$ cat src/rtl/seq_arith_unit.sv
// Self-sequenced arithmetic unit: add/sub in one step, Booth signed multiply and
// restoring unsigned divide over WIDTH iterations, result presented as {A,Q}.
module seq_arith_unit #(
  parameter int unsigned WIDTH = 8
) (
  input  logic               clk,
  input  logic               rst,
  input  logic               start,
  input  logic [1:0]         op,
  input  logic [WIDTH-1:0]   a,
  input  logic [WIDTH-1:0]   b,
  output logic               busy,
  output logic               done,
  output logic [2*WIDTH-1:0] result,
  output logic               carry,
  output logic               overflow,
  output logic               div_by_zero
);

  localparam int unsigned     CntW     = $clog2(WIDTH) + 1;
  localparam logic [CntW-1:0] LastIter = CntW'(WIDTH - 1);
  localparam logic [1:0]      OpAdd    = 2'b00;
  localparam logic [1:0]      OpSub    = 2'b01;
  localparam logic [1:0]      OpMul    = 2'b10;
  localparam logic [1:0]      OpDiv    = 2'b11;

  typedef enum logic [1:0] {StIdle, StCalc, StFinish} state_e;

  state_e          r_state;
  state_e          w_state_d;
  logic [1:0]      r_op;
  logic [WIDTH:0]  r_acc;
  logic [WIDTH-1:0] r_q;
  logic [WIDTH-1:0] r_m;
  logic            r_q_m1;
  logic [CntW-1:0] r_cnt;
  logic            r_carry;
  logic            r_overflow;
  logic            r_dbz;

  logic            w_accept;
  logic            w_dbz_req;
  logic            w_last;
  logic [WIDTH:0]  w_sum;
  logic [WIDTH:0]  w_diff;
  logic [WIDTH:0]  w_m_ext;
  logic [WIDTH:0]  w_booth;
  logic [WIDTH:0]  w_div_sh;
  logic [WIDTH:0]  w_div_sub;
  logic            w_div_ge;
  logic            w_add_ovf;
  logic            w_sub_ovf;

  assign w_accept  = start && (r_state != StCalc);
  assign w_dbz_req = (op == OpDiv) && (b == '0);
  // add/sub finish on their first CALC edge; mul/div run WIDTH edges.
  assign w_last    = !r_op[1] || (r_cnt == LastIter);

  always_ff @(posedge clk or negedge rst) begin
    if (!rst) begin
      r_state <= StIdle;
    end else begin
      r_state <= w_state_d;
    end
  end

  always_comb begin
    w_state_d = r_state;
    unique case (r_state)
      StIdle, StFinish: begin
        if (start) begin
          w_state_d = w_dbz_req ? StFinish : StCalc;
        end else begin
          w_state_d = StIdle;
        end
      end
      StCalc: begin
        if (w_last) begin
          w_state_d = StFinish;
        end
      end
      default: w_state_d = StIdle;
    endcase
  end

  assign w_sum     = {1'b0, r_q} + {1'b0, r_m};
  assign w_diff    = {1'b0, r_q} - {1'b0, r_m};
  assign w_add_ovf = (r_q[WIDTH-1] == r_m[WIDTH-1]) && (w_sum[WIDTH-1] != r_q[WIDTH-1]);
  assign w_sub_ovf = (r_q[WIDTH-1] != r_m[WIDTH-1]) && (w_diff[WIDTH-1] != r_q[WIDTH-1]);

  // Extra accumulator bit keeps A - M representable when M = -2^(WIDTH-1).
  assign w_m_ext = {r_m[WIDTH-1], r_m};

  always_comb begin
    unique case ({r_q[0], r_q_m1})
      2'b01:   w_booth = r_acc + w_m_ext;
      2'b10:   w_booth = r_acc - w_m_ext;
      default: w_booth = r_acc;
    endcase
  end

  assign w_div_sh  = {r_acc[WIDTH-1:0], r_q[WIDTH-1]};
  assign w_div_ge  = w_div_sh >= {1'b0, r_m};
  assign w_div_sub = w_div_sh - {1'b0, r_m};

  always_ff @(posedge clk or negedge rst) begin
    if (!rst) begin
      r_op       <= OpAdd;
      r_acc      <= '0;
      r_q        <= '0;
      r_m        <= '0;
      r_q_m1     <= 1'b0;
      r_cnt      <= '0;
      r_carry    <= 1'b0;
      r_overflow <= 1'b0;
      r_dbz      <= 1'b0;
    end else if (w_accept) begin
      r_op       <= op;
      r_m        <= b;
      r_q_m1     <= 1'b0;
      r_cnt      <= '0;
      r_carry    <= 1'b0;
      r_overflow <= 1'b0;
      if (w_dbz_req) begin
        r_acc <= {1'b0, a};
        r_q   <= '1;
        r_dbz <= 1'b1;
      end else begin
        r_acc <= '0;
        r_q   <= a;
        r_dbz <= 1'b0;
      end
    end else if (r_state == StCalc) begin
      r_cnt <= r_cnt + CntW'(1);
      unique case (r_op)
        OpAdd: begin
          r_q        <= w_sum[WIDTH-1:0];
          r_carry    <= w_sum[WIDTH];
          r_overflow <= w_add_ovf;
        end
        OpSub: begin
          r_q        <= w_diff[WIDTH-1:0];
          r_carry    <= w_diff[WIDTH];
          r_overflow <= w_sub_ovf;
        end
        OpMul: begin
          r_acc  <= {w_booth[WIDTH], w_booth[WIDTH:1]};
          r_q    <= {w_booth[0], r_q[WIDTH-1:1]};
          r_q_m1 <= r_q[0];
        end
        default: begin
          r_acc <= w_div_ge ? w_div_sub : w_div_sh;
          r_q   <= {r_q[WIDTH-2:0], w_div_ge};
        end
      endcase
    end
  end

  always_comb begin
    busy        = (r_state == StCalc);
    done        = (r_state == StFinish);
    result      = {r_acc[WIDTH-1:0], r_q};
    carry       = r_carry;
    overflow    = r_overflow;
    div_by_zero = r_dbz;
  end

endmodule

$ cat config.mk
export PLATFORM = ihp-sg13g2
export DESIGN_NAME = seq_arith_unit
export DESIGN_NICKNAME = d
export VERILOG_FILES = /design/src/rtl/seq_arith_unit.sv
export SDC_FILE = /design/constraint.sdc
export NUM_CORES = 1
export LEC_CHECK = 0
export BUFFER_PORTS_ARGS = -buffer_cell sg13g2_buf_4
export CELL_PAD_IN_SITES_DETAIL_PLACEMENT = 0
export CELL_PAD_IN_SITES_GLOBAL_PLACEMENT = 2
export CORE_MARGIN = 20
export CORE_UTILIZATION = 38
export CTS_CLUSTER_SIZE = 7
export DETAILED_ROUTE_END_ITERATION = 10
export PLACE_DENSITY = 0.93
export SYNTH_ARGS = -nofsm -noshare
export SYNTH_HDL_FRONTEND = slang
export SYNTH_SLANG_ARGS = --single-unit
export TNS_END_PERCENT = 50
$ cat constraint.sdc
create_clock -name clk -period 2.6 [get_ports clk]
set_input_delay 0 -clock clk [delete_from_list [all_inputs] [get_ports clk]]
set_output_delay 0 -clock clk [all_outputs]
set_load 0.03 [all_outputs]
==> results of run 1 <==
-- worst max-delay path by stage --
| stage | startpoint | endpoint |
|---|---|---|
| final | r_m[1] | r_acc[7] |
| after global routing | r_m[1] | r_acc[5] |
| after CTS | r_m[1] | r_acc[2] |
| after detailed placement | r_m[1] | r_acc[2] |
| after global placement | r_m[1] | r_acc[2] |
| after floorplan | r_q[7] | r_acc[6] |
-- repair_timing --
| action | CTS | global route |
|---|---|---|
| endpoints found under the setup margin | 0 | 5 |
| hold buffers | 12 | 1 |
| setup buffers | 0 | 2 |
| endpoints found under the hold margin | 13 | 1 |
-- through the flow --
| step | cells | setup slack [ns] | hold WS, ns | util | setup TNS [ns] |
|---|---|---|---|---|---|
| 2_1_floorplan | 532 | 0.4895 | 0.09701 | - | 0 |
| 3_3_place_gp | 570 | 0.3098 | 0.1917 | 0.4195 | 0 |
| 3_5_place_dp | 570 | 0.2018 | 0.1937 | 0.4195 | 0 |
| 4_1_cts | 594 | 0.1875 | 0.01299 | 0.4397 | 0 |
| 5_1_grt | 597 | -0.008545 | 0.01335 | 0.4416 | -0.008545 |
| 6_report | 597 | 0.2372 | 0.03375 | 0.4416 | 0 |
-- sequential cells by signal, summed over array words and instances (netlist names) --
register / count
r_state: 2
r_op: 2
overflow: 1
r_acc: 9
carry: 1
r_m: 8
r_q: 8
r_cnt: 4
div_by_zero: 1
r_q_m1: 1
-- Yosys cell counts (5+ instances only) --
library cell | count | area (sq um)
nand3_1 | 11 | 99.79
nand2b_1 | 18 | 163.3
a221oi_1 | 15 | 217.7
a22oi_1 | 22 | 238.7
dfrbpq_1 | 37 | 1813
and2_1 | 8 | 72.58
inv_1 | 24 | 130.6
nand2_1 | 50 | 362.9
buf_1 | 43 | 312.1
nand4_1 | 5 | 54.43
nor3_1 | 15 | 136.1
or2_1 | 7 | 63.50
nor4_1 | 7 | 76.20
a21oi_1 | 32 | 290.3
nor2_1 | 52 | 377.4
xor2_1 | 7 | 101.6
xnor2_1 | 35 | 508.0
mux2_1 | 11 | 199.6
buf_4 | 5 | 72.58
nor2b_1 | 17 | 154.2
a21o_1 | 12 | 152.4
o21ai_1 | 75 | 680.4
-- area by class of cell --
type	instances	area, sq um
flip-flops and latches	37	1813
inverters	25	137.9
fillers	1082	9473
clock inverters	3	16.33
multi-input cells	417	4206
repair buffers	106	1188
clock buffers	9	130.6
-- metal layers --
layer | routed length [microns] | vias up | share of wire | global-route usage
Metal1 | - | 1982 | - | -
Metal4 | 781 | 0 | 0.048 | 0.0004663
Metal5 | 0 | - | 0 | 0
Metal3 | 7381 | 125 | 0.45 | 0.1199
Metal2 | 8221 | 1871 | 0.50 | 0.1899
-- kinds of logic (layout without fill, tap and decap cells) --
group / after synthesis / in the layout
AO/OA/AOI/OAI: 157 / 157
buffers and inverters: 78 / 143
multiplexers: 11 / 11
XOR/XNOR: 42 / 42
flip-flops: 37 / 37
AND/OR/NAND/NOR: 207 / 207
-- worst max-delay path: cells and delay by family, from the launching register on --
family	cells	cell delay (ns)
flip-flops	1	0.25
AND/OR/NAND/NOR	4	0.67
XOR/XNOR	1	0.11
buffers and inverters	1	0.14
AO/OA/AOI/OAI	7	1.08
==> results.tsv, run 1 <==
metric	value	unit
outcome	completed	
crit_chain	buf_2 -> nor2b_1 -> o21ai_1 -> a221oi_1 -> a21oi_1 -> a21oi_1 -> o21ai_1 -> nor2_1 -> nor2_1 -> o21ai_1 -> nor2b_1 -> xnor2_1 -> a21o_1	
critPathMaxFanout	7	
worst_setup_path_start_kind	flop	
rr_endpoint	r_acc[7]	
seq_area_frac_synth	0.2731	
cts_resized	0	
cts_sinks	37	
drt_iter0_markers	275	
hold_end	r_acc[1]	
tightest_slew	0.4755	ns
grt-ovfl-total	0	
min_from	a[1]	
fmax	0.4232	GHz
placed_cell_area	7116	sq um
ys.flop_type	dfrbpq_1	
firstDrtPassIters	4	
antenna_found_initial	0	
hp-class	in2reg	
design_area	7492	sq um
maxSlewHeadroom	0.8104	
gp_congestion	0.4904	
avgSynthCellArea	12.48	sq um
yosys_warnings	1	
drc_errors	0	
synthMuxAreaShare	0.03007	
dieArea	29640	sq um
grt_pass1_vias	3827	
die_w	172.2	microns
cts_buffers	9	
synth_fp_nets	553	
synth_compound_area_frac	0.2402	
cp-end-kind	flop	
fin_crit	2.363	ns
antenna_cells	0	
maxSlewViolCount	0	
layout_common_cells	75 x o21ai_1, 52 x nor2_1, 50 x nand2_1, 50 x buf_4, 50 x buf_1	
syn-instance-count	532	
htreeDepth	3	
cts_tree	done	
vias	3978	
start_util	0.3912	
rr_worst_depth	13	
portBuffers	41	
crit_path_frequent_cell	o21ai_1	
syn_area	6637	sq um
final_common_cell	o21ai_1	
clock_skew	0.009465	ns
cap_viol_max_count	0	
cpPeakStageDelay	0.25	ns
ant_nets	0	
hpwl	12910	microns
synth_seq_cells	37	
grt_max_degree	9	
yosys.area_share.simple	0.2715	
die_h	172.2	microns
setup_viol	0	
clk_latency	0.24	ns
drv_fanout	0	
rows	34	
final_layout_size_suffix_gt1_frac	0.1005	
grt_use_total	0.07560	
nWellTaps	0	
cts.clk_slew.worst_paths	0.05	ns
wirelength	16380	microns
boundaryPins	42	
worst_path_max_delay_cell	dfrbpq_1	
grt_pass1_wl	25390	microns
arrival	2.48	ns
syn_to_final_growth	12.88	%
synth_comb_area_leader	simple AND/OR/NAND/NOR gates	
ctsRootBufferMaster	buf_4	
final-hold-violation-count	0	
wl_per_cell	27.44	microns
synth-xor-area-share	0.09186	
core-area	16960	sq um
nets	617	
cts_buffer_depth	2	
hold_depth	3	
r2r-start	r_m[1]	
ff2ff_setup_slack	0.24	ns
avgViaCountPerCell	6.663	
yosys.cell_types.count	35	
cp.required	2.72	ns
crit_type	reg2reg	
min_period_over_period	0.9088	
Power of run 1 is left out: the tool's default activity adds up to more than one toggle a clock period on the data nets, which glitch-free logic cannot reach.
==> run 2: changes to the inputs <==
Settings changed: REMOVE_ABC_BUFFERS set to 1, SKIP_LAST_GASP set to 1.
==> run 2 against run 1 <==
Die area unchanged. Largest cell class unchanged. Setup slack worse by 0.028 ns. Cell count down 0.17%. First-iteration DRC count down 14%. Non-clock buffer count down 1. Fmax down 1.2%.
==> results.tsv, run 2 (synthesis gave the netlist of run 1 again) <==
metric	value	unit	change
outcome	completed		
tightest_slew	0.4209	ns	-0.05455 ns
regMostFlops	r_acc		
cts_tree	done		
cp_top_family	compound AO/OA/AOI/OAI gates		
clock_skew	0.007130	ns	-0.002335 ns
nets	616		-0.16%
final_layout_size_suffix_gt1_frac	0.09899		-0.001509
core-area	16960	sq um	unchanged
path_buf_inv	4		+3
grt_pass1_vias	3878		+1.3%
final_common_cell	o21ai_1		
cp-end-kind	flop		
drc_errors	0		unchanged
hp-class	in2reg		
clk_latency	0.23	ns	about the same
die_h	172.2	microns	unchanged
crit_type	reg2reg		
fmax	0.4182	GHz	-1.2%
dieArea	29640	sq um	unchanged
die_w	172.2	microns	unchanged
wl_metal4	446	microns	-43%
wl_metal3	7454	microns	+0.99%
postCtsSetupBuffers	0		unchanged
htreeDepth	3		unchanged
grt-ovfl-total	0		unchanged
vias	3888		-2.3%
critPathMaxFanout	8		+1
hpwl	12920	microns	about the same
timing.setup.tns	0	ns	unchanged
design_area	7466	sq um	-0.34%
grt_use_total	0.07573		+0.0001359
arrival	2.51	ns	+0.03 ns
syn_to_final_growth	12.49	%	
layout_common_cells	75 x o21ai_1, 53 x buf_1, 52 x nor2_1		
avgViaCountPerCell	6.523		-2.1%
antenna_found_initial	0		unchanged
ant_nets	0		unchanged
firstDrtPassIters	4		unchanged
nWellTaps	0		unchanged
gp_congestion	0.5040		+2.8%
drt_iter0_markers	236		-14%
start_util	0.3912		unchanged
cap_viol_max_count	0		unchanged
reg.largest.list	r_acc (9), r_m (8), r_q (8)		
worst_path_max_delay_cell	dfrbpq_1		
boundaryPins	42		unchanged
cts_sinks	37		unchanged
placed_cell_area	7136	sq um	+0.28%
maxSlewHeadroom	0.8321		+0.02176
cp.required	2.72	ns	about the same
crit_chain	buf_1 -> inv_1 -> a221oi_1 -> a21o_2 -> nand3_1 -> a22oi_1 -> nor2_1 -> nor4_2 -> buf_1 -> buf_1 -> and3_1 -> o21ai_1 -> o21ai_1 -> o21ai_1		
min_period_over_period	0.9197		+0.01090
antenna_cells	0		unchanged
drv_fanout	0		unchanged
largest_reg_flops	9		unchanged
cts_buffers	9		unchanged
grt_pass1_wl	25650	microns	+1.0%
wirelength	16310	microns	-0.45%
final-hold-violation-count	0		unchanged
cts.clk_slew.worst_paths	0.05	ns	about the same
wl_metal2	8406	microns	+2.3%
ctsRootBufferMaster	buf_4		
maxSlewViolCount	0		unchanged
grt_max_degree	9		unchanged
worst_setup_path_start_kind	flop		
nFillCells	1096		+1.3%
rsz0062_at_grt	false		
cts_buffer_depth	2		unchanged
cpPeakStageDelay	0.28	ns	+0.03 ns
setup_viol	0		unchanged
rows	34		unchanged
fin_crit	2.391	ns	+0.02834 ns
wl_per_cell	27.37	microns	-0.28%
portBuffers	41		unchanged
run 2: cell types whose count changed in the layout (fill, tap and decap cells not counted):
cell	before	now
nor2b_2	0	1
dlygate4sd3_1	13	11
buf_1	50	53
nor2b_1	17	16
buf_2	2	0
run 2: final cells by class:
class                   instances  area (sq um)  area share
clock buffers                   9         130.6     0.01750
clock inverters                 3         16.33    0.002187
flip-flops and latches         37          1813      0.2428
inverters                      25         137.9     0.01847
multi-input cells             417          4209      0.5638
repair buffers                105          1159      0.1553
run 2: final timing paths:
check / start / end / slack (ns) / cells past startpoint
min in group asynchronous: rst / r_op[0] / 0.33 / 2
worst min-delay path: a[4] / r_acc[4] / 0.03 / 3
worst max register to register: r_acc[1] / r_acc[0] / 0.21 / 14
worst max-delay path: r_acc[1] / r_acc[0] / 0.21 / 14
max in group asynchronous: rst / r_acc[6] / 1.76 / 4
worst min register to register: r_cnt[3] / r_cnt[3] / 0.29 / 2
run 2: worst reg2reg max path, delay by kind of cell (launching register included):
family / cells / stage delay [ns]
compound gates: 6 / 0.90
flops: 1 / 0.28
buf+inv: 4 / 0.57
simple gates: 4 / 0.53
run 2: per-stage QoR:
step           utilization  hold WS [ns]  setup WS (ns)  std cells
2_1_floorplan            -       0.09701         0.3636        479
3_3_place_gp        0.4206        0.1835         0.3516        573
3_5_place_dp        0.4206        0.1857         0.2582        573
4_1_cts             0.4399       0.02636         0.2341        596
5_1_grt             0.4401       0.02424        0.04127        596
6_report            0.4401       0.03252         0.2088        596
run 2: timing repair:
item	in CTS	in global routing
setup endpoints to repair	0	1
hold buffers	11	0
hold endpoints to repair	12	0
gates resized for setup	0	1
run 2: layer usage:
metal   GRT usage  vias up  share of wire
Metal1          -     1989              -
Metal2     0.1867     1801           0.52
Metal3     0.1232       96           0.46
Metal4          0        2          0.027
Metal5          0        -        0.00018
Power of run 2 is left out for the same reason.
==> run 3: changes to the inputs <==
Settings changed: CORE_UTILIZATION 38 to 40, PLACE_DENSITY 0.93 to 0.95.
Clock period 2.6 ns to 3.05 ns, I/O delays scaled along.
==> run 3 against run 2 <==
Global-route usage up 0.23 points. Register-to-register slack better by 0.27 ns. Cell count down 0.17%. Setup slack better by 0.27 ns. Die area down 3.9%. Clock-buffer cell count unchanged. Largest cell class unchanged.
==> results.tsv, run 3 (synthesis gave the netlist of run 1 again) <==
metric	value	unit	change
maxSlewHeadroom	0.8103		-0.02181
pre_cts_slack	0.5459	ns	+0.2877 ns
clock_skew	0.009147	ns	+0.002017 ns
start_util	0.4136		+0.02238
ant_nets	0		unchanged
worst_setup_path_start_kind	flop		
tightest_slew	0.4756	ns	+0.05467 ns
crit_type	reg2reg		
rr_worst_depth	13		-1
firstDrtPassIters	4		unchanged
largest_reg_flops	9		unchanged
ctsRootBufferMaster	buf_4		
r2r-start	r_acc[1]		
wl_metal3	7531	microns	+1.0%
grt_use_total	0.07804		+0.002305
nWellTaps	0		unchanged
layout_setup_ws	0.4741	ns	+0.2652 ns
setup_viol	0		unchanged
wl_per_cell	27.73	microns	+1.3%
final_common_cell	o21ai_1		
drv_fanout	0		unchanged
wl_metal2	8517	microns	+1.3%
grt_max_degree	9		unchanged
rows	33		-2.9%
htreeDepth	3		unchanged
cts_resized	0		unchanged
drc_errors	0		unchanged
ff2ff_setup_slack	0.47	ns	+0.27 ns
wl_metal4	451	microns	+1.1%
die_w	168.8	microns	-1.9%
cap_viol_max_count	0		unchanged
syn_to_final_growth	12.74	%	
hold_depth	3		unchanged
cts.clk_slew.worst_paths	0.05	ns	about the same
cp-end-kind	flop		
hpwl	13030	microns	+0.85%
arrival	2.67	ns	+0.16 ns
startpoint	r_acc[1]		
final-hold-violation-count	0		unchanged
rsz0062_at_grt	false		
cts_buffers	9		unchanged
maxSlewViolCount	0		unchanged
grt_pass1_vias	3773		-2.7%
fin_crit	2.576	ns	+0.1848 ns
clk_latency	0.23	ns	about the same
grt-ovfl-total	0		unchanged
min_period_over_period	0.8446		-0.07511
outcome	completed		
portBuffers	41		unchanged
critPathMaxFanout	7		-1
nets	615		-0.16%
die_h	168.8	microns	-1.9%
postCtsSetupBuffers	0		unchanged
wirelength	16500	microns	+1.2%
final_layout_size_suffix_gt1_frac	0.09748		-0.001514
layout_common_cells	75 x o21ai_1, 52 x nor2_1, 50 x nand2_1, 50 x buf_4, 49 x buf_1		
core-area	16050	sq um	-5.4%
reg.largest.list	r_acc (9), r_m (8), r_q (8)		
cp.required	3.15	ns	+0.43 ns
cts_sinks	37		unchanged
timing.setup.tns	0	ns	unchanged
cts_tree	done		
regMostFlops	r_acc		
drt_iter0_markers	198		-16%
vias	3916		+0.72%
min_from	a[4]		
cts_buffer_depth	2		unchanged
gp_congestion	0.4969		-1.4%
top_layer	Metal5		
boundaryPins	42		unchanged
hp-class	in2reg		
grt_pass1_wl	25280	microns	-1.5%
antenna_cells	0		unchanged
rr_endpoint	r_acc[2]		
hold_end	r_acc[4]		
dieArea	28500	sq um	-3.9%
antenna_found_initial	0		unchanged
fmax	0.3882	GHz	-7.2%
avgViaCountPerCell	6.582		+0.89%
==> run 3: per-layer routing <==
layer	global-route usage	vias to the layer above
Metal5	0	-
Metal4	0.0009639	2
Metal3	0.1287	90
Metal2	0.1896	1840
Metal1	-	1984
==> run 3: worst max path at each step <==
stage | endpoint | slack, ns | cells after the start
5_1_grt | r_acc[2] | 0.27 | 13
2_1_floorplan | r_acc[6] | 0.81 | 12
3_3_place_gp | r_acc[2] | 0.68 | 13
3_5_place_dp | r_acc[2] | 0.55 | 14
4_1_cts | r_acc[2] | 0.52 | 13
6_report | r_acc[2] | 0.47 | 13
==> run 3: repair_timing <==
item                                   CTS  global route
setup endpoints to repair                0             0
endpoints found under the hold margin   14             2
hold buffers                            12             2
==> run 3: cell type report <==
cell class,instances,area [sq um]
flip-flops and latches,37,1813
clock buffers,9,130.6
multi-input cells,417,4206
fillers,992,8564
inverters,25,137.9
clock inverters,3,16.33
repair buffers,104,1179
==> run 3: worst max-delay path: stages, from the launching register on <==
cell	delay, ns
dfrbpq_1	0.27
buf_1	0.20
inv_1	0.14
a221oi_1	0.33
a21o_2	0.20
nand3_1	0.11
a22oi_1	0.24
nor2_1	0.11
nor4_2	0.35
buf_1	0.18
nand2_1	0.07
xnor2_1	0.08
nand2_1	0.07
a22oi_1	0.08
==> run 3: metrics by stage <==
stage | util | cell area [sq um] | hold slack (ns) | cells
after floorplan | - | 6156 | 0.09701 | 479
after global placement | 0.4429 | 7107 | 0.1905 | 569
after detailed placement | 0.4429 | 7107 | 0.1915 | 569
after CTS | 0.4643 | 7450 | 0.002489 | 593
after global routing | 0.4663 | 7483 | 0.01881 | 595
final | 0.4663 | 7483 | 0.03659 | 595
Power of run 3 is left out for the same reason.
